File: src/rtl/cpu_pkg.sv
// Shared core types: datapath widths, PC increment and the fetch queue entry.
package cpu_pkg;
  localparam int XLEN = 32;
  localparam int ILEN = 32;
  localparam logic [XLEN-1:0] PC_STEP = XLEN'(4);

  typedef struct packed {
    logic [XLEN-1:0] pc;
    logic [ILEN-1:0] inst;
  } fetch_entry_t;
endpackage

File: src/rtl/fetch_queue.sv
// Synchronous FIFO of fetch entries; wrap-bit pointers give full/empty/count directly.
module fetch_queue
  import cpu_pkg::*;
#(
  parameter int DEPTH = 4,
  localparam int AW = $clog2(DEPTH)
) (
  input  logic         clk,
  input  logic         rst,
  input  logic         flush,
  input  logic         push,
  input  fetch_entry_t push_data,
  input  logic         pop,
  output fetch_entry_t head,
  output logic         empty,
  output logic         full,
  output logic [AW:0]  count
);
  fetch_entry_t mem [DEPTH];
  logic [AW:0] wr_ptr, rd_ptr;
  logic        do_push, do_pop;

  assign empty   = (wr_ptr == rd_ptr);
  assign full    = (wr_ptr[AW] != rd_ptr[AW]) && (wr_ptr[AW-1:0] == rd_ptr[AW-1:0]);
  assign count   = wr_ptr - rd_ptr;
  assign do_pop  = pop && !empty && !flush;
  // a pop frees the slot the push lands in, so a full queue still accepts push+pop
  assign do_push = push && (!full || do_pop) && !flush;
  assign head    = mem[rd_ptr[AW-1:0]];

  always_ff @(posedge clk or posedge rst) begin
    if (rst) begin
      wr_ptr <= '0;
      rd_ptr <= '0;
    end else if (flush) begin
      wr_ptr <= '0;
      rd_ptr <= '0;
    end else begin
      if (do_push) wr_ptr <= wr_ptr + 1'b1;
      if (do_pop)  rd_ptr <= rd_ptr + 1'b1;
    end
  end

  always_ff @(posedge clk) begin
    if (do_push) mem[wr_ptr[AW-1:0]] <= push_data;
  end
endmodule

File: src/rtl/fetch_unit_pf.sv
// Instruction-fetch front end: credit-limited imem requests, prefetch queue, redirect flush.
module fetch_unit_pf #(
  parameter int              XLEN     = 32,
  parameter int              ILEN     = 32,
  parameter int              DEPTH    = 4,
  parameter int              MAX_OUT  = 2,
  parameter logic [XLEN-1:0] RESET_PC = '0
) (
  input  logic            clk,
  input  logic            rst,
  output logic            imem_req_valid,
  input  logic            imem_req_ready,
  output logic [XLEN-1:0] imem_req_addr,
  input  logic            imem_rsp_valid,
  input  logic [ILEN-1:0] imem_rsp_data,
  output logic            if_id_valid,
  input  logic            if_id_ready,
  output logic [XLEN-1:0] if_id_pc,
  output logic [ILEN-1:0] if_id_inst,
  input  logic            redirect_i,
  input  logic [XLEN-1:0] redirect_pc_i
);
  import cpu_pkg::*;

  localparam int OW = $clog2(MAX_OUT + 1);
  localparam int AW = $clog2(DEPTH);

  logic [XLEN-1:0] fetch_pc, rsp_pc;
  logic [OW-1:0]   outstanding, discard;
  logic [AW:0]     count;
  logic            q_empty, q_full, q_push, q_pop;
  logic            req_fire, rsp_fire;
  fetch_entry_t    head, push_data;

  assign rsp_fire = imem_rsp_valid;

  // every request in flight already owns a queue slot, so responses never need back-pressure
  assign imem_req_valid = !rst && !redirect_i && (int'(outstanding) < MAX_OUT)
                          && ((int'(count) + int'(outstanding)) < DEPTH);
  assign imem_req_addr  = fetch_pc;
  assign req_fire       = imem_req_valid && imem_req_ready;

  assign q_push    = rsp_fire && (discard == '0) && !redirect_i;
  assign q_pop     = if_id_valid && if_id_ready && !redirect_i;
  assign push_data = '{pc: rsp_pc, inst: imem_rsp_data};

  assign if_id_valid = !q_empty;
  assign if_id_pc    = if_id_valid ? head.pc   : '0;
  assign if_id_inst  = if_id_valid ? head.inst : '0;

  fetch_queue #(.DEPTH(DEPTH)) u_queue (
    .clk      (clk),
    .rst      (rst),
    .flush    (redirect_i),
    .push     (q_push),
    .push_data(push_data),
    .pop      (q_pop),
    .head     (head),
    .empty    (q_empty),
    .full     (q_full),
    .count    (count)
  );

  always_ff @(posedge clk or posedge rst) begin
    if (rst) begin
      fetch_pc    <= RESET_PC;
      rsp_pc      <= RESET_PC;
      outstanding <= '0;
      discard     <= '0;
    end else if (redirect_i) begin
      fetch_pc    <= {redirect_pc_i[XLEN-1:2], 2'b00};
      rsp_pc      <= {redirect_pc_i[XLEN-1:2], 2'b00};
      outstanding <= outstanding - OW'(rsp_fire);
      discard     <= outstanding - OW'(rsp_fire);
    end else begin
      if (req_fire) fetch_pc <= fetch_pc + PC_STEP;
      if (q_push)   rsp_pc   <= rsp_pc + PC_STEP;
      outstanding <= outstanding + OW'(req_fire) - OW'(rsp_fire);
      if (rsp_fire && (discard != '0)) discard <= discard - OW'(1);
    end
  end

`ifndef SYNTHESIS
  a_counters: assert property (@(posedge clk) disable iff (rst)
    (discard <= outstanding) && (int'(outstanding) <= MAX_OUT));
  a_credit: assert property (@(posedge clk) disable iff (rst)
    (int'(count) + int'(outstanding)) <= DEPTH);
  a_no_overflow: assert property (@(posedge clk) disable iff (rst)
    !(q_push && q_full && !q_pop));
`endif
endmodule

File: config.mk
export PLATFORM = ihp-sg13g2
export DESIGN_NAME = fetch_unit_pf
export DESIGN_NICKNAME = d
export VERILOG_FILES = /design/src/rtl/cpu_pkg.sv /design/src/rtl/fetch_queue.sv /design/src/rtl/fetch_unit_pf.sv
export SDC_FILE = /design/constraint.sdc
export NUM_CORES = 1
export LEC_CHECK = 0
export ABC_AREA = 1
export BUFFER_PORTS_ARGS = -buffer_cell sg13g2_buf_2
export CORE_UTILIZATION = 40
export CTS_CLUSTER_DIAMETER = 80
export CTS_CLUSTER_SIZE = 8
export DETAILED_ROUTE_END_ITERATION = 8
export HOLD_SLACK_MARGIN = 0.03
export PLACE_DENSITY = 0.67
export SKIP_LAST_GASP = 1
export SYNTH_ARGS = -nofsm -noshare
export SYNTH_HDL_FRONTEND = slang
export SYNTH_SLANG_ARGS = --single-unit
File: constraint.sdc
create_clock -name clk -period 6.7 [get_ports clk]
set_clock_uncertainty 0.2 [all_clocks]
set_input_delay 1.005 -clock clk [delete_from_list [all_inputs] [get_ports clk]]
set_output_delay 1.005 -clock clk [all_outputs]
set_load 0.005 [all_outputs]
File: ihp-sg13g2_excerpts/config.mk
# Excerpt of ihp-sg13g2/config.mk
# A value set with ?= is a default, which the design's own settings replace.
export DONT_USE_CELLS += \
sg13g2_lgcp_1 \
sg13g2_sighold \
sg13g2_slgcp_1 \
sg13g2_dfrbp_2
export IO_PLACER_V ?= Metal2
export IO_PLACER_H ?= Metal3
export MIN_ROUTING_LAYER    ?= Metal2
export MAX_ROUTING_LAYER    ?= Metal5
File: ihp-sg13g2_excerpts/tech.lef
# Excerpt of ihp-sg13g2/lef/sg13g2_tech.lef
LAYER Metal1
  TYPE ROUTING ;
  DIRECTION HORIZONTAL ;
  PITCH 0.42 ;
  WIDTH 0.16 ;
END Metal1
LAYER Metal2
  TYPE ROUTING ;
  DIRECTION VERTICAL ;
  PITCH 0.48 ;
  WIDTH 0.20 ;
END Metal2
LAYER Metal3
  TYPE ROUTING ;
  DIRECTION HORIZONTAL ;
  PITCH 0.42 ;
  WIDTH 0.20 ;
END Metal3
LAYER Metal4
  TYPE ROUTING ;
  DIRECTION VERTICAL ;
  PITCH 0.48 ;
  WIDTH 0.20 ;
END Metal4
LAYER Metal5
  TYPE ROUTING ;
  DIRECTION HORIZONTAL ;
  PITCH 0.42 ;
  WIDTH 0.20 ;
END Metal5
# Excerpt of ihp-sg13g2/lef/sg13g2_stdcell.lef
SITE CoreSite
  CLASS CORE ;
  SIZE 0.48 BY 3.78 ;
END CoreSite
File: ihp-sg13g2_excerpts/setRC.tcl
# Excerpt of ihp-sg13g2/setRC.tcl
# kohm/um and pF/um, for estimates until the routed wires are extracted.
set_layer_rc -layer Metal2 -resistance 2.53519E-03 -capacitance 1.69121E-04
set_layer_rc -layer Metal3 -resistance 1.54329E-03 -capacitance 1.82832E-04
set_layer_rc -layer Metal4 -resistance 6.31424E-04 -capacitance 1.66454E-04
set_layer_rc -layer Metal5 -resistance 6.84051E-04 -capacitance 8.57431E-05
set_wire_rc -signal -resistance 2.07259E-03 -capacitance 1.73072E-04
set_wire_rc -clock -resistance 2.48603E-03 -capacitance 1.44812E-04
File: ihp-sg13g2_excerpts/cells.lib
/* An excerpt, not the whole library; the values are those that the flow read. It holds, for a
   selection of cell families, the type with the most total area after synthesis (run 1). It also
   covers part of the worst setup path after synthesis (run 1). Some of that path's arcs have their
   delay table, with only the index points near the path's slews and loads. The other tables are
   samples, cut to their first index points. Other cells, attributes and tables are omitted. */
/* ihp-sg13g2/lib/sg13g2_stdcell_typ_1p20V_25C.lib */
library (sg13g2_stdcell_typ_1p20V_25C) {
  delay_model : table_lookup;
  capacitive_load_unit (1,pf);
  leakage_power_unit : "1pW";
  time_unit : "1ns";
  voltage_unit : "1V";
  nom_temperature : 25;
  nom_voltage : 1.2;
  operating_conditions (sg13g2_stdcell_typ_1p20V_25C) {
    process : 1;
    temperature : 25;
    voltage : 1.2;
  }
  power_lut_template (POWER_7x7ds1) {
    variable_1 : input_transition_time;
    variable_2 : total_output_net_capacitance;
  }
  lu_table_template (TIMING_DELAY_7x7ds1) {
    variable_1 : input_net_transition;
    variable_2 : total_output_net_capacitance;
  }
  power_lut_template (passive_POWER_7x1ds1) {
    variable_1 : input_transition_time;
  }
  cell (sg13g2_a21oi_1) {
    area : 9.072;
    cell_leakage_power : 114.477;
    pin (Y) {
      direction : "output";
      function : "!((A1*A2)+B1)";
      timing () {
        related_pin : "A2";
        timing_sense : negative_unate;
        timing_type : combinational;
        cell_fall (TIMING_DELAY_7x7ds1) {
          index_1 ("0.0966, 0.174");
          index_2 ("0.001, 0.0234");
          values ( \
            "0.0725252, 0.175583", \
            "0.0914559, 0.207923" \
          );
        }
      }
    }
    pin (A1) {
      direction : "input";
      capacitance : 0.00301392;
    }
    pin (A2) {
      direction : "input";
      capacitance : 0.00304949;
    }
    pin (B1) {
      direction : "input";
      capacitance : 0.00287829;
    }
  }
  cell (sg13g2_buf_1) {
    area : 7.2576;
    cell_leakage_power : 110.317;
    pin (X) {
      direction : "output";
      function : "A";
      timing () {
        related_pin : "A";
        timing_sense : positive_unate;
        timing_type : combinational;
        cell_rise (TIMING_DELAY_7x7ds1) {
          index_1 ("0.0186, 0.0966, 0.174");
          index_2 ("0.001, 0.0234, 0.039");
          values ( \
            "0.0497009, 0.115315, 0.158891", \
            "0.0829743, 0.149228, 0.192875", \
            "0.103788, 0.170779, 0.214343" \
          );
        }
      }
    }
    pin (A) {
      direction : "input";
      capacitance : 0.00226339;
    }
  }
  cell (sg13g2_dfrbpq_1) {
    area : 48.9888;
    cell_leakage_power : 510.516;
    pin (Q) {
      direction : "output";
      function : "IQ";
    }
    pin (CLK) {
      direction : "input";
      capacitance : 0.00276968;
      internal_power () {
        rise_power (passive_POWER_7x1ds1) {
          index_1 ("0.0186, 0.0966");
          values ( \
            "0.0110468, 0.0106605" \
          );
        }
      }
    }
    pin (D) {
      direction : "input";
      capacitance : 0.00141962;
    }
    pin (RESET_B) {
      direction : "input";
      capacitance : 0.00508666;
    }
    ff (IQ,IQN) {
      clear : "RESET_B'";
      clocked_on : "CLK";
      next_state : "D";
    }
  }
  cell (sg13g2_inv_1) {
    area : 5.4432;
    pin (Y) {
      direction : "output";
      function : "!(A)";
      timing () {
        related_pin : "A";
        timing_sense : negative_unate;
        timing_type : combinational;
        cell_fall (TIMING_DELAY_7x7ds1) {
          index_1 ("0.0186, 0.0966, 0.174, 0.3294");
          index_2 ("0.001, 0.0234");
          values ( \
            "0.0198838, 0.0721482", \
            "0.0396842, 0.11785", \
            "0.0504068, 0.151895", \
            "0.0639681, 0.20284" \
          );
        }
      }
    }
    pin (A) {
      direction : "input";
      capacitance : 0.00286745;
    }
  }
  cell (sg13g2_nand2_1) {
    area : 7.2576;
    cell_leakage_power : 81.2456;
    pin (Y) {
      direction : "output";
      function : "!(A*B)";
      timing () {
        related_pin : "A";
        timing_sense : negative_unate;
        timing_type : combinational;
        cell_fall (TIMING_DELAY_7x7ds1) {
          index_1 ("0.174, 0.3294");
          index_2 ("0.001, 0.0234, 0.039");
          values ( \
            "0.0657727, 0.201198, 0.27019", \
            "0.083334, 0.257155, 0.338092" \
          );
        }
      }
    }
    pin (A) {
      direction : "input";
      capacitance : 0.00288593;
    }
    pin (B) {
      direction : "input";
      capacitance : 0.00297812;
    }
  }
  cell (sg13g2_nor3_1) {
    area : 9.072;
    pin (Y) {
      direction : "output";
      function : "!(A+B+C)";
      timing () {
        related_pin : "C";
        timing_sense : negative_unate;
        timing_type : combinational;
        cell_rise (TIMING_DELAY_7x7ds1) {
          index_1 ("0.0186, 0.0966, 0.174");
          index_2 ("0.001, 0.0234");
          values ( \
            "0.05497, 0.255903", \
            "0.079928, 0.28532", \
            "0.0963977, 0.315647" \
          );
        }
      }
    }
    pin (A) {
      direction : "input";
      capacitance : 0.00301098;
    }
    pin (B) {
      direction : "input";
      capacitance : 0.00302226;
    }
    pin (C) {
      direction : "input";
      capacitance : 0.00289876;
    }
  }
  cell (sg13g2_o21ai_1) {
    area : 9.072;
    cell_leakage_power : 126.64;
    pin (Y) {
      direction : "output";
      function : "!((A1+A2)*B1)";
      internal_power () {
        related_pin : "B1";
        rise_power (POWER_7x7ds1) {
          index_1 ("0.0186, 0.0966");
          index_2 ("0.001, 0.0234");
          values ( \
            "0.00172614, 0.00224959", \
            "0.00156982, 0.00200902" \
          );
        }
      }
    }
    pin (A1) {
      direction : "input";
      capacitance : 0.00337155;
    }
    pin (A2) {
      direction : "input";
      capacitance : 0.0033406;
    }
    pin (B1) {
      direction : "input";
      capacitance : 0.00320963;
    }
  }
}
# Word level (Yosys, flattened, before mapping)
# Memory sizes are Yosys's and may differ from the RTL's.
# Index checks and enable logic that the tools add are counted.
[classes] eq_ne=3 magnitude_cmp=2 mux=15 n_addsub=10 reduce_logical=26
[op_table] operator="$mux W32" count=6
[op_table] operator="$add A32 B3 Y32 const B" count=2
[op_table] operator="$logic_and A1 B1 Y1" count=14
[op_table] operator="$mux W3" count=4
[op_table] operator="$reduce_bool A2 Y1" count=6
[op_table] operator="$add A3 B1 Y3 const B" count=2
[op_table] operator="$mux W2" count=3
[op_table] operator="$add A3 B2 Y4" count=1
[op_table] operator="$logic_not A1 Y1" count=4
[op_table] operator="$lt A4 B3 Y1 const B" count=1
[op_table] operator="$sub A2 B1 Y2" count=2
[op_table] operator="$eq A3 B3 Y1" count=1
[op_table] operator="$sub A3 B3 Y3" count=1
[op_table] operator="$add A2 B1 Y2" count=1
[op_table] operator="$eq A2 B2 Y1" count=1
[op_table] operator="$logic_not A2 Y1" count=1
[op_table] operator="$lt A2 B2 Y1 const B" count=1
[op_table] operator="$mux W1" count=2
[op_table] operator="$sub A2 B1 Y2 const B" count=1
[op_table] operator="$logic_or A1 B1 Y1" count=1
[op_table] operator="$ne A1 B1 Y1" count=1
[word_totals] n_memories=1 output_inout_bits=98 elab_cells=63 mem_bits_rw=256 register_bits=74
[memory_table] name="u_queue.mem" words=4 width=64 read_ports=1 rd_clocked_by_memory_dff=0 write_ports=1 line="fetch_queue.sv:19" rtl="fetch_entry_t mem [DEPTH];"

# Longest topological paths before layout
# Gate-level depths: netlist (run 1).
[logic_depth] depth_word=11 mapped_depth=20 ltp_nobuf=20

# Cells and area by module
# From an unflattened synthesis (run 1), not the netlist that was laid out.
[hier_totals] hier_cells=2088 area_unflattened_um2=32865.8
[by_module_without_submodules] module="fetch_queue" seq_area_each_um2=12835.1 n_inst=1 cells_per_inst=1567 area_each_um2=25562.5
[by_module_without_submodules] module="fetch_unit_pf" seq_area_each_um2=3135.3 n_inst=1 cells_per_inst=521 area_each_um2=7303.3

# Worst setup path after synthesis (run 1)
# Ideal clock, no wire load.
[synth_timing] kind="input -> register" startpoint="input imem_rsp_valid" endpoint="memory u_queue.mem[3][55] (netlist name)" setup_time_ps=128 required_time_ps=6372 path_stages=12 setup_slack_ps=4062 n_path_buf=3 t_arrival_ps=2310 cell_sequence="inv_1 -> nor3_1 -> inv_1 -> nor2_1 -> inv_1 -> a21oi_1 -> nand2_1 -> nor2_1 -> buf_1 -> buf_1 -> buf_1 -> a21oi_1"
[synth_between] elab_chain_len=6
[synth_lines] element="start: declaration" line="fetch_unit_pf.sv:14" rtl="input logic imem_rsp_valid,"
[synth_lines] element="$logic_and A1 B1 Y1 (2 in a row)" line="fetch_unit_pf.sv:43" rtl="assign q_push = rsp_fire && (discard == '0) && !redirect_i;"
[synth_lines] element="$logic_and A1 B1 Y1 (2 in a row)" line="fetch_queue.sv:28" rtl="assign do_push = push && (!full || do_pop) && !flush;"
[synth_lines] element="$mux W1" line="fetch_queue.sv:45" rtl="if (do_push) mem[wr_ptr[AW-1:0]] <= push_data;"
[synth_lines] element="$mux W1 (implied by the code)" line="fetch_queue.sv:45"
[synth_lines] element="end: declaration" line="fetch_queue.sv:19"
# No other way between the ends.

# Worst setup path in the final report (run 1)
[layout_timing] startpoint="input imem_rsp_valid" endpoint="memory u_queue.mem[3][8] (netlist name)"
# Same word-level chain as after synthesis.

# Use of the excerpt's cells after synthesis (run 1)
[synth_cells_by_type] lib_cell="dfrbpq_1" count=318 area_um2=15578.4
[synth_cells_by_type] lib_cell="o21ai_1" count=300 area_um2=2721.6
[synth_cells_by_type] lib_cell="a21oi_1" count=229 area_um2=2077.5
[synth_cells_by_type] lib_cell="nand2_1" count=259 area_um2=1879.7
[synth_cells_by_type] lib_cell="buf_1" count=127 area_um2=921.7
[synth_cells_by_type] lib_cell="inv_1" count=168 area_um2=914.5
[synth_cells_by_type] lib_cell="nor3_1" count=8 area_um2=72.6
[synth_cells_by_type] lib_cell="other types (19)" count=411 area_um2=3901.7
[synth_cells_by_type] lib_cell="all cells" count=1820 area_um2=28067.7

# Worst setup path after synthesis (run 1), arc by arc
# Ideal clock, no wire load.
[synth_launch] kind="input -> register" port_arrival_ns=1.0050
[synth_arcs] lib_cell="inv_1" pins="A to Y" edge_in_out="rise to fall" in_slew_ns=0.0000 fanout=4 load_pF=0.0113 arc_delay_ns=0.0364 out_arrival_ns=1.0414
[synth_arcs] lib_cell="nor3_1" pins="C to Y" edge_in_out="fall to rise" in_slew_ns=0.0368 fanout=5 load_pF=0.0147 arc_delay_ns=0.1843 out_arrival_ns=1.2257
[synth_arcs] lib_cell="inv_1" pins="A to Y" edge_in_out="rise to fall" in_slew_ns=0.2197 fanout=2 load_pF=0.0061 arc_delay_ns=0.0801 out_arrival_ns=1.3058
[synth_arcs] lib_cell="nor2_1" pins="B to Y" edge_in_out="fall to rise" in_slew_ns=0.0589 fanout=3 load_pF=0.0083 arc_delay_ns=0.0926 out_arrival_ns=1.3984
[synth_arcs] lib_cell="inv_1" pins="A to Y" edge_in_out="rise to fall" in_slew_ns=0.0922 fanout=3 load_pF=0.0083 arc_delay_ns=0.0636 out_arrival_ns=1.4620
[synth_arcs] lib_cell="a21oi_1" pins="B1 to Y" edge_in_out="fall to rise" in_slew_ns=0.0451 fanout=6 load_pF=0.0181 arc_delay_ns=0.1574 out_arrival_ns=1.6194
[synth_arcs] lib_cell="nand2_1" pins="A to Y" edge_in_out="rise to fall" in_slew_ns=0.1758 fanout=2 load_pF=0.0057 arc_delay_ns=0.0944 out_arrival_ns=1.7139
[synth_arcs] lib_cell="nor2_1" pins="B to Y" edge_in_out="fall to rise" in_slew_ns=0.0713 fanout=1 load_pF=0.0023 arc_delay_ns=0.0590 out_arrival_ns=1.7729
[synth_arcs] lib_cell="buf_1" pins="A to X" edge_in_out="rise to rise" in_slew_ns=0.0485 fanout=9 load_pF=0.0206 arc_delay_ns=0.1202 out_arrival_ns=1.8931
[synth_arcs] lib_cell="buf_1" pins="A to X" edge_in_out="rise to rise" in_slew_ns=0.0930 fanout=10 load_pF=0.0267 arc_delay_ns=0.1568 out_arrival_ns=2.0499
[synth_arcs] lib_cell="buf_1" pins="A to X" edge_in_out="rise to rise" in_slew_ns=0.1172 fanout=10 load_pF=0.0310 arc_delay_ns=0.1761 out_arrival_ns=2.2260
[synth_arcs] lib_cell="a21oi_1" pins="A2 to Y" edge_in_out="rise to fall" in_slew_ns=0.1346 fanout=1 load_pF=0.0014 arc_delay_ns=0.0839 out_arrival_ns=2.3099
[synth_capture] t_arrival_ns=2.3099 required_time_ns=6.3722 setup_slack_ns=4.0623

==> results.md, run 1 <==
* Final nets at 2409
* Final setup violation count at 0
* Most frequent cells in the layout: dfrbpq_1 (318), o21ai_1 (300), nand2_1 (259)
* Syn-to-layout area delta at 22.0%
* Filler cells at 4055
* Post-route cell area at 34200 um2
* Post-DP HPWL at 42000 um
* IO Count at 168
* Std cell rows at 69
* Post-CTS setup buffers at 0
* Max Cap Viol at 0
* CTS Sinks at 318
* Largest family of logic cells by synthesized area: compound AO/OA/AOI/OAI gates
* Status: finished clean
* CTS hold repair buffers at 0
* Full die area at 89900 um2
* WL per Instance at 23.0 um
* Post-synth top area share at 0.555
* Unrepaired setup endpoints after global routing: false
* # diodes at 0
* Total track usage at 0.0780
* CP Class: primary input to flop
* Crit Path Max Fanout at 7
* Post-place setup slack at 2600 ps
* Gpl congestion at 0.526
* Cells along the critical path: buf_2 > inv_1 > nor3_1 > inv_1 > nor2_1 > inv_1 > a21oi_1 > nand2_1 > nor2_1 > buf_1 > buf_1 > buf_1 > buf_1 > buf_1 > buf_1 > nor2_1 > a21oi_1
* Core area at 69000 um2
* Later-pin clock latency in the skew report at 320 ps
* GRT Residual Overflow at 0
* Htree depth at 3
* Slew Limit Fails at 0
* Vias per cell at 5.58
* Post-Syn Instances at 1820
* Crit end category: flop
* Largest net degree at the start of global routing at 9
* Drt first-iter violations at 544
* Compound-gate portion of the synthesized area at 0.183
* Total power at 6.34 mW
* Min-Delay Path Class: flop to flop
* Fmax at 264 MHz
* Initial Util at 0.407
* Mux contribution to synthesized area at 0
* Util after Layout at 0.496
* Worst-Margin Slew at 375 ps
* Port bufs at 161
* Hold_ws at 83.9 ps
* TritonCTS Buffers at 51
* Routed vias at 13.1k
* Synth top area cells: dfrbpq_1 (56%), o21ai_1 (9.7%), a21oi_1 (7.4%)
* Finished Layout Cells at 2351
* CP arrival at 3770 ps
* Pre-antenna DRT Iters at 4
* CTS tree: done
* Syn Area/Cell at 15.4 um2
* Clock-pin slew on the worst setup and hold paths at 30 ps
* TNS Setup at 0 ps
* Final WL at 54200 um
* Pins over their fanout limit at 0
* Peak VDD IR at 3310 uV
* XOR/XNOR Fraction of Synth Area at 0.0171
* Most Frequent Cell on Critical Path: buf_1
* Worst endpoint required time at 6690 ps
* Metal4 wire length at 734 um
* Fin worst setup slack at 2920 ps
* Post-synthesis simple-gate area fraction at 0.178
* First-pass GRT wire length at 86300 um
* Pwr Density at 185 nW/um2
* CTS root buf: buf_8
* Placed cell count at 2286
* Post-synthesis sequential area ratio at 0.555
* Metal2 wire length at 28300 um
* Number of synthesized register bits at 318
* Crit path max-delay family: buffers and inverters
* DR WL Metal3 at 25100 um
* YS warnings at 1
* Num tapcells at 0
* Final worst path period need at 3780 ps
* Bufs and invs on worst path at 10
* Share of cells above drive strength 1 at 0.0987
* DP Area at 31700 um2
* Netlist cell types at 26
* Static Leak at 2340 nW
* Antenna-violating nets left at 0
* Cell taking the most area after synthesis: dfrbpq_1
* DRC at 0
* Number of global-route vias before repair at 13.6k
* Final worst-path cycle share at 0.564
* Critical Path Slowest Stage Cell: nor3_1
* Antenna violations before repair at 0
* Die width at 300 um
* Most common cell after layout, fill and taps aside: dfrbpq_1
* Resized cells post-CTS at 0
* Clock buffer depth at 3
* Chip height at 300 um
* Startpoint Class: primary input
* Crit-path max cell delay at 310 ps
* Mapped cell area at 28100 um2
* Reg2Reg Setup Slack at 3540 ps
* Final Hold Viols at 0
* Rel. slew slack at 0.850
[cells in the mapped netlist]
| master | n |
|---|---|
| and3_1 | 1 |
| nor3_1 | 8 |
| a22oi_1 | 28 |
| a21o_1 | 2 |
| o21ai_1 | 300 |
| nand3b_1 | 3 |
| dfrbpq_1 | 318 |
| nor2_2 | 1 |
| tielo | 1 |
| buf_4 | 1 |
| a21oi_1 | 229 |
| inv_1 | 168 |
| nand2_1 | 259 |
| nor2b_1 | 1 |
| nand4_1 | 7 |
| buf_1 | 127 |
| nand2b_1 | 136 |
| nand2_2 | 1 |
| and2_1 | 2 |
| nand3_1 | 96 |
| nor3_2 | 8 |
| tiehi | 1 |
| xnor2_1 | 27 |
| nor2_1 | 88 |
| a221oi_1 | 1 |
| xor2_1 | 6 |
[cell type report]
| type | count | area [um2] | area share |
|---|---|---|---|
| Clock buffer | 60 | 2480 | 0.0725 |
| Inverter | 168 | 914 | 0.0267 |
| Sequential cell | 318 | 15600 | 0.455 |
| Tie cell | 252 | 1830 | 0.0534 |
| Multi-Input combinational cell | 1204 | 10600 | 0.310 |
| Timing Repair Buffer | 344 | 2790 | 0.0814 |
| Clock inverter | 5 | 29.0 | 0.000848 |
[cell families after synthesis]
group,Yosys count
other cells,2
simple gates,611
compound gates,560
flops,318
xor+xnor,33
buf+inv,296
[sequential cells by signal, summed over array words and instances, names as in the netlist]
register and cells:
u_queue.rd_ptr 3, u_queue.wr_ptr 3, u_queue.mem 248, imem_req_addr 30, discard 2, outstanding 2, rsp_pc 30
[where the power goes]
| part | switching [mW] | internal (mW) | total [mW] |
|---|---|---|---|
| sequential | 0.172 | 3.28 | 3.45 |
| clock | 0.585 | 1.18 | 1.77 |
| combinational | 0.646 | 0.479 | 1.13 |
| total | 1.40 | 4.94 | 6.34 |
[per-layer routing]
layer | GRT usage | part of all wire
Metal4 | 0.000521 | 0.014
Metal3 | 0.131 | 0.46
Metal2 | 0.185 | 0.52
Metal5 | 0 | 0
[worst register-to-register path, delay by kind of cell, from the launching register on]
kind / cells / stage delay [ps]
flops: 1 / 240
simple gates: 14 / 2590
[final timing paths]
path                                                   start  cells after the start                       endpoint
min in group asynchronous                                rst                      2         discard[1]$_DFFE_PP0P_
worst min-delay path            u_queue.mem[1][22]$_DFFE_PP_                      2   u_queue.mem[1][22]$_DFFE_PP_
max in group asynchronous                                rst                      7         rsp_pc[19]$_DFFE_PP0P_
worst max register to register  imem_req_addr[2]$_DFFE_PP0P_                     14  imem_req_addr[31]$_DFFE_PP0P_
worst min register to register  u_queue.mem[1][22]$_DFFE_PP_                      2   u_queue.mem[1][22]$_DFFE_PP_
worst max-delay path                          imem_rsp_valid                     17    u_queue.mem[3][8]$_DFFE_PP_
Power figures use the tool's default switching activity.
==> run 2: changes to the inputs <==
--- a/config.mk
+++ b/config.mk
@@ -12,7 +12,7 @@
 export CTS_CLUSTER_SIZE = 8
 export DETAILED_ROUTE_END_ITERATION = 8
 export HOLD_SLACK_MARGIN = 0.03
-export PLACE_DENSITY = 0.67
+export PLACE_DENSITY = 0.69
 export SKIP_LAST_GASP = 1
 export SYNTH_ARGS = -nofsm -noshare
 export SYNTH_HDL_FRONTEND = slang
==> constraint.sdc (replaced) <==
create_clock -name clk -period 3.1 [get_ports clk]
set_clock_uncertainty 0.2 [all_clocks]
set_input_delay 0.465 -clock clk [delete_from_list [all_inputs] [get_ports clk]]
set_output_delay 0.465 -clock clk [all_outputs]
set_load 0.005 [all_outputs]
==> results.md, run 2 (same netlist as run 1, synthesis figures left out) <==
* Static Leak at 2350 nW
* Total track usage at 0.0803
* Pre-antenna DRT Iters at 5
* Metal2 wire length at 28300 um
* Crit end category: flop
* Pins over their fanout limit at 0
* Core area at 69000 um2
* Slew Limit Fails at 0
* Worst endpoint required time at 3100 ps
* Metal4 wire length at 1280 um
* CTS root buf: buf_8
* Unrepaired setup endpoints after global routing: true
* CTS Sinks at 318
* Placed cell count at 2303
* Most frequent cells in the layout: dfrbpq_1 (318), o21ai_1 (300), nand2_1 (259)
* Initial Util at 0.407
* Comb pwr share at 0.181
* Std cell rows at 69
* Util after Layout at 0.499
* Max Cap Viol at 0
* Final Hold Viols at 0
* Reg-to-reg critical path endpoint: imem_req_addr[31]$_DFFE_PP0P_
* Later-pin clock latency in the skew report at 320 ps
* Pwr Density at 397 nW/um2
* Peak VDD IR at 7480 uV
* Hold_ws at 84.6 ps
* Status: finished clean
* Clock-pin slew on the worst setup and hold paths at 30 ps
* Num tapcells at 0
* Seq pwr share at 0.546
* Final setup violation count at 0
* Full die area at 89900 um2
* Hold Path Sink: u_queue.mem[1][26]$_DFFE_PP_
* # diodes at 0
* Fmax at 357 MHz
* Worst hold path stage count at 2
* Largest net degree at the start of global routing at 9
* Chip height at 300 um
* Die width at 300 um
* Startpoint Class: flop
* Antenna violations before repair at 0
* GRT Residual Overflow at 0
* CTS tree: done
* Most common cell after layout, fill and taps aside: dfrbpq_1
* Filler cells at 4004
* Port bufs at 161
* Worst R2R Path Depth at 14
* Vias per cell at 5.61
* Sw power at 3.05 mW
* Syn-to-layout area delta at 22.5%
* Routed vias at 13.3k
* Worst r2r src: imem_req_addr[2]$_DFFE_PP0P_
* Largest register FFs at 248
* CTS hold repair buffers at 0
* Worst-Margin Slew at 310 ps
* Final WL at 56100 um
* Clock buffer depth at 3
* Post-DP HPWL at 43000 um
* Final nets at 2427
* Rel. slew slack at 0.876
* TritonCTS Buffers at 50
* Footprint of the multi-input gates at 10600 um2
* Share of cells above drive strength 1 at 0.104
* Finished Layout Cells at 2366
* Final worst path period need at 2800 ps
* Final worst-path cycle share at 0.903
* Reg2Reg Setup Slack at 300 ps
* Crit Path Max Fanout at 7
* Clock share of power at 0.273
* DRC at 0
* Min-delay src: u_queue.mem[1][26]$_DFFE_PP_
* Internal at 10.6 mW
* Gpl congestion at 0.538
* Antenna-violating nets left at 0
* WL per Instance at 23.7 um
* CP Class: flop to flop
* Number of global-route vias before repair at 13.5k
* Total power at 13.7 mW
* Min-Delay Path Class: flop to flop
* First-pass GRT wire length at 87800 um
* CP arrival at 2800 ps
* DR WL Metal3 at 26600 um
* TNS Setup at 0 ps
* IO Count at 168
* Sw Ratio at 0.224
* Register Area at 15600 um2
* Drt first-iter violations at 549
* Htree depth at 3
-- run 2: cell count changes in the layout (fill, tap and decap cells not counted), sizes merged --
| cell | change |
|---|---|
| buf | +17 |
| inv | -2 |
-- run 2: layout make-up --
cell class / count / share of cell area
inverters: 168 / 0.0266
tie cells: 252 / 0.0532
flip-flops and latches: 318 / 0.453
multi-input cells: 1204 / 0.309
clock inverters: 3 / 0.000686
repair buffers: 363 / 0.0876
clock buffers: 58 / 0.0702
-- run 2: how the worst max path moves through the flow --
stage	from	to	slack, ps	cells past startpoint
global placement	rsp_pc[4]$_DFFE_PP0P_	rsp_pc[31]$_DFFE_PP0P_	350	18
detailed placement	rsp_pc[4]$_DFFE_PP0P_	rsp_pc[31]$_DFFE_PP0P_	270	18
CTS	u_queue.rd_ptr[1]$_DFFE_PP0P_	if_id_inst[29]	140	10
finish	imem_req_addr[2]$_DFFE_PP0P_	imem_req_addr[31]$_DFFE_PP0P_	300	14
global route	rsp_pc[4]$_DFFE_PP0P_	rsp_pc[31]$_DFFE_PP0P_	-50	18
floorplan	imem_req_addr[2]$_DFFE_PP0P_	imem_req_addr[31]$_DFFE_PP0P_	620	14
-- run 2: critical path: stages (launching register included) --
cell and delay, ps:
dfrbpq_1 240, nand2_2 100, nor3_2 160, nand4_1 250
nor3_2 190, nand4_1 270, nor3_2 170, nand4_1 160
nor3_2 150, nand4_1 230, nor3_2 220, nand3_1 150
nand2b_1 70, nand3_1 80, nand2_1 40
-- run 2: layer usage --
| metal | track usage | vias up | part of all wire |
|---|---|---|---|
| Metal1 | - | 7098 | - |
| Metal3 | 0.139 | 239 | 0.47 |
| Metal4 | 0.000426 | 4 | 0.023 |
| Metal5 | 0 | - | 0.000071 |
| Metal2 | 0.186 | 5933 | 0.50 |
-- run 2: timing repair --
action	in CTS	in global routing
setup buffers	0	2
setup endpoints to repair	0	14
gates resized for setup	0	2
hold endpoints to repair	0	0
-- run 2: stage by stage --
stage                     setup WS (ps)  instance area [um2]
after detailed placement            268                31900
after CTS                           139                34400
after floorplan                     624                29900
after global routing              -52.4                34400
final                               300                34400
after global placement              351                31900
-- run 2: power groups by stage --
stage	combinational (mW)	sequential, mW	clock (mW)
CTS	2.49	7.47	3.77
global route	2.80	7.55	3.92
detailed placement	2.47	7.51	0
finish	2.47	7.46	3.73
global placement	2.41	7.48	0
floorplan	1.62	7.39	0
==> run 3: changes to the inputs <==
--- a/config.mk
+++ b/config.mk
@@ -12,8 +12,9 @@
 export CTS_CLUSTER_SIZE = 8
 export DETAILED_ROUTE_END_ITERATION = 8
 export HOLD_SLACK_MARGIN = 0.03
-export PLACE_DENSITY = 0.69
+export PLACE_DENSITY = 0.68
 export SKIP_LAST_GASP = 1
 export SYNTH_ARGS = -nofsm -noshare
 export SYNTH_HDL_FRONTEND = slang
+export SYNTH_HIERARCHICAL = 1
 export SYNTH_SLANG_ARGS = --single-unit
==> results.md, run 3 <==
* Status: finished clean
* Largest net degree at the start of global routing at 9
* Most common cell after layout, fill and taps aside: nand2_1
* Full die area at 103000 um2
* Rel. slew slack at 0.835
* Syn-to-layout area delta at 18.1%
* Port bufs at 163
* Core area at 81100 um2
* DRC at 0
* Final worst path period need at 2810 ps
* YS warnings at 4
* CTS root buf: buf_16
* Syn Area/Cell at 15.7 um2
* DR WL Metal3 at 32500 um
* Util after Layout at 0.479
* Clock share of power at 0.309
* Resized cells post-CTS at 0
* Number of global-route vias before repair at 16.2k
* Die width at 322 um
* Std cell rows at 75
* Largest register FFs at 256
* Peak VDD IR at 12700 uV
* Chip height at 322 um
* TritonCTS Buffers at 53
* Gpl congestion at 0.527
* Post-Syn Instances at 2087
* Mapped cell area at 32900 um2
* Antenna violations before repair at 0
* CP Class: flop to flop
* Drt first-iter violations at 902
* Min-Delay Path Class: flop to flop
* Clock-pin slew on the worst setup and hold paths at 20 ps
* Share of cells above drive strength 1 at 0.189
* Worst-Margin Slew at 414 ps
* IO Count at 168
* Htree depth at 3
* Final Hold Viols at 0
* Metal2 wire length at 37000 um
* Post-DP HPWL at 54900 um
* CP arrival at 2770 ps
* Worst R2R Path Depth at 15
* Final worst-path cycle share at 0.905
* Pins over their fanout limit at 0
* Most frequent cells in the layout: nand2_1 (460), dfrbpq_1 (326), buf_1 (278)
* Metal4 wire length at 2480 um
* Finished Layout Cells at 2682
* CTS tree: done
* GRT Residual Overflow at 0
* Slew Limit Fails at 0
* Final setup violation count at 0
* CTS Sinks at 326
* CTS hold repair buffers at 0
* Worst endpoint required time at 3060 ps
* Num tapcells at 0
* # diodes at 0
* Internal at 10.5 mW
* Later-pin clock latency in the skew report at 280 ps
* Seq pwr share at 0.551
* Static Leak at 2850 nW
* Comb pwr share at 0.140
* First-pass GRT wire length at 111000 um
* Crit end category: flop
* Placed cell count at 2614
* Clock buffer depth at 3
* Max Cap Viol at 0
* Fmax at 356 MHz
* Final WL at 72000 um
* Pwr Density at 344 nW/um2
* Final nets at 2742
* Routed vias at 16.1k
* Total track usage at 0.0901
* Pre-antenna DRT Iters at 5
* Antenna-violating nets left at 0
* Initial Util at 0.405
* Sw power at 2.81 mW
* Crit Path Max Fanout at 6
* Worst hold path stage count at 2
* WL per Instance at 26.9 um
* Vias per cell at 5.99
* Startpoint Class: flop
* Sw Ratio at 0.211
* TNS Setup at 0 ps
## run 3: stage by stage
| stage | setup WS [ps] | hold WS [ps] | total power [mW] | cell area, um2 |
|---|---|---|---|---|
| 5_1_grt | -4.21 | 94.5 | 13.8 | 38800 |
| 4_1_cts | 231 | 86.5 | 13.4 | 38800 |
| 2_1_floorplan | 689 | 65.4 | 8.62 | 34800 |
| 3_5_place_dp | 290 | 78.8 | 9.26 | 36100 |
| 3_3_place_gp | 380 | 76.2 | 9.18 | 36100 |
| 6_report | 295 | 82.0 | 13.3 | 38800 |
## run 3: worst max-delay path: stages (launching register included)
cell and delay (ps):
dfrbpq_1 240, nand3_1 200, nor3_2 150, nand4_1 260, nor3_2 190, nand4_1 190
buf_2 140, buf_1 80, nor3_2 100, nand4_1 210, nor3_2 150, nand4_1 200
nor3_1 170, nand4_1 130, nand2_1 60, nand2_1 40
## run 3: what timing repair did
item                                    in CTS  in global routing
endpoints found under the setup margin       0                  2
setup buffers                                0                  3
endpoints found under the hold margin        0                  0
## run 3: final timing paths
kind                            slack [ps]                          from                             to
min in group asynchronous              380                           rst         rsp_pc[15]$_DFFE_PP0P_
worst min register to register          80  u_queue/mem[2][30]$_DFFE_PP_   u_queue/mem[2][30]$_DFFE_PP_
worst min-delay path                    80  u_queue/mem[2][30]$_DFFE_PP_   u_queue/mem[2][30]$_DFFE_PP_
max in group asynchronous             1610                           rst  imem_req_addr[29]$_DFFE_PP0P_
worst max-delay path                   290  imem_req_addr[2]$_DFFE_PP0P_  imem_req_addr[31]$_DFFE_PP0P_
worst max register to register         290  imem_req_addr[2]$_DFFE_PP0P_  imem_req_addr[31]$_DFFE_PP0P_
## run 3: area by class of cell
class	count	area [um2]
Fill cell	4772	42300
Sequential cell	326	16000
Multi-Input combinational cell	1507	14200
Timing Repair Buffer	455	3660
Clock buffer	59	2650
Tie cell	266	1930
Inverter	63	343
Clock inverter	6	52.6
## run 3: routing by layer
| layer | up-vias | global-route usage | part of all wire |
|---|---|---|---|
| Metal1 | 8312 | - | - |
| Metal2 | 7323 | 0.217 | 0.51 |
| Metal3 | 437 | 0.148 | 0.45 |
| Metal4 | 2 | 0.00161 | 0.034 |
| Metal5 | - | 0 | 0.00011 |
## run 3: power groups by stage
stage	clock (mW)	sequential (mW)	combinational (mW)
final	4.12	7.35	1.86
after global routing	4.32	7.42	2.07
after CTS	4.16	7.35	1.87
after detailed placement	0	7.39	1.86
after global placement	0	7.36	1.81
after floorplan	0	7.26	1.36
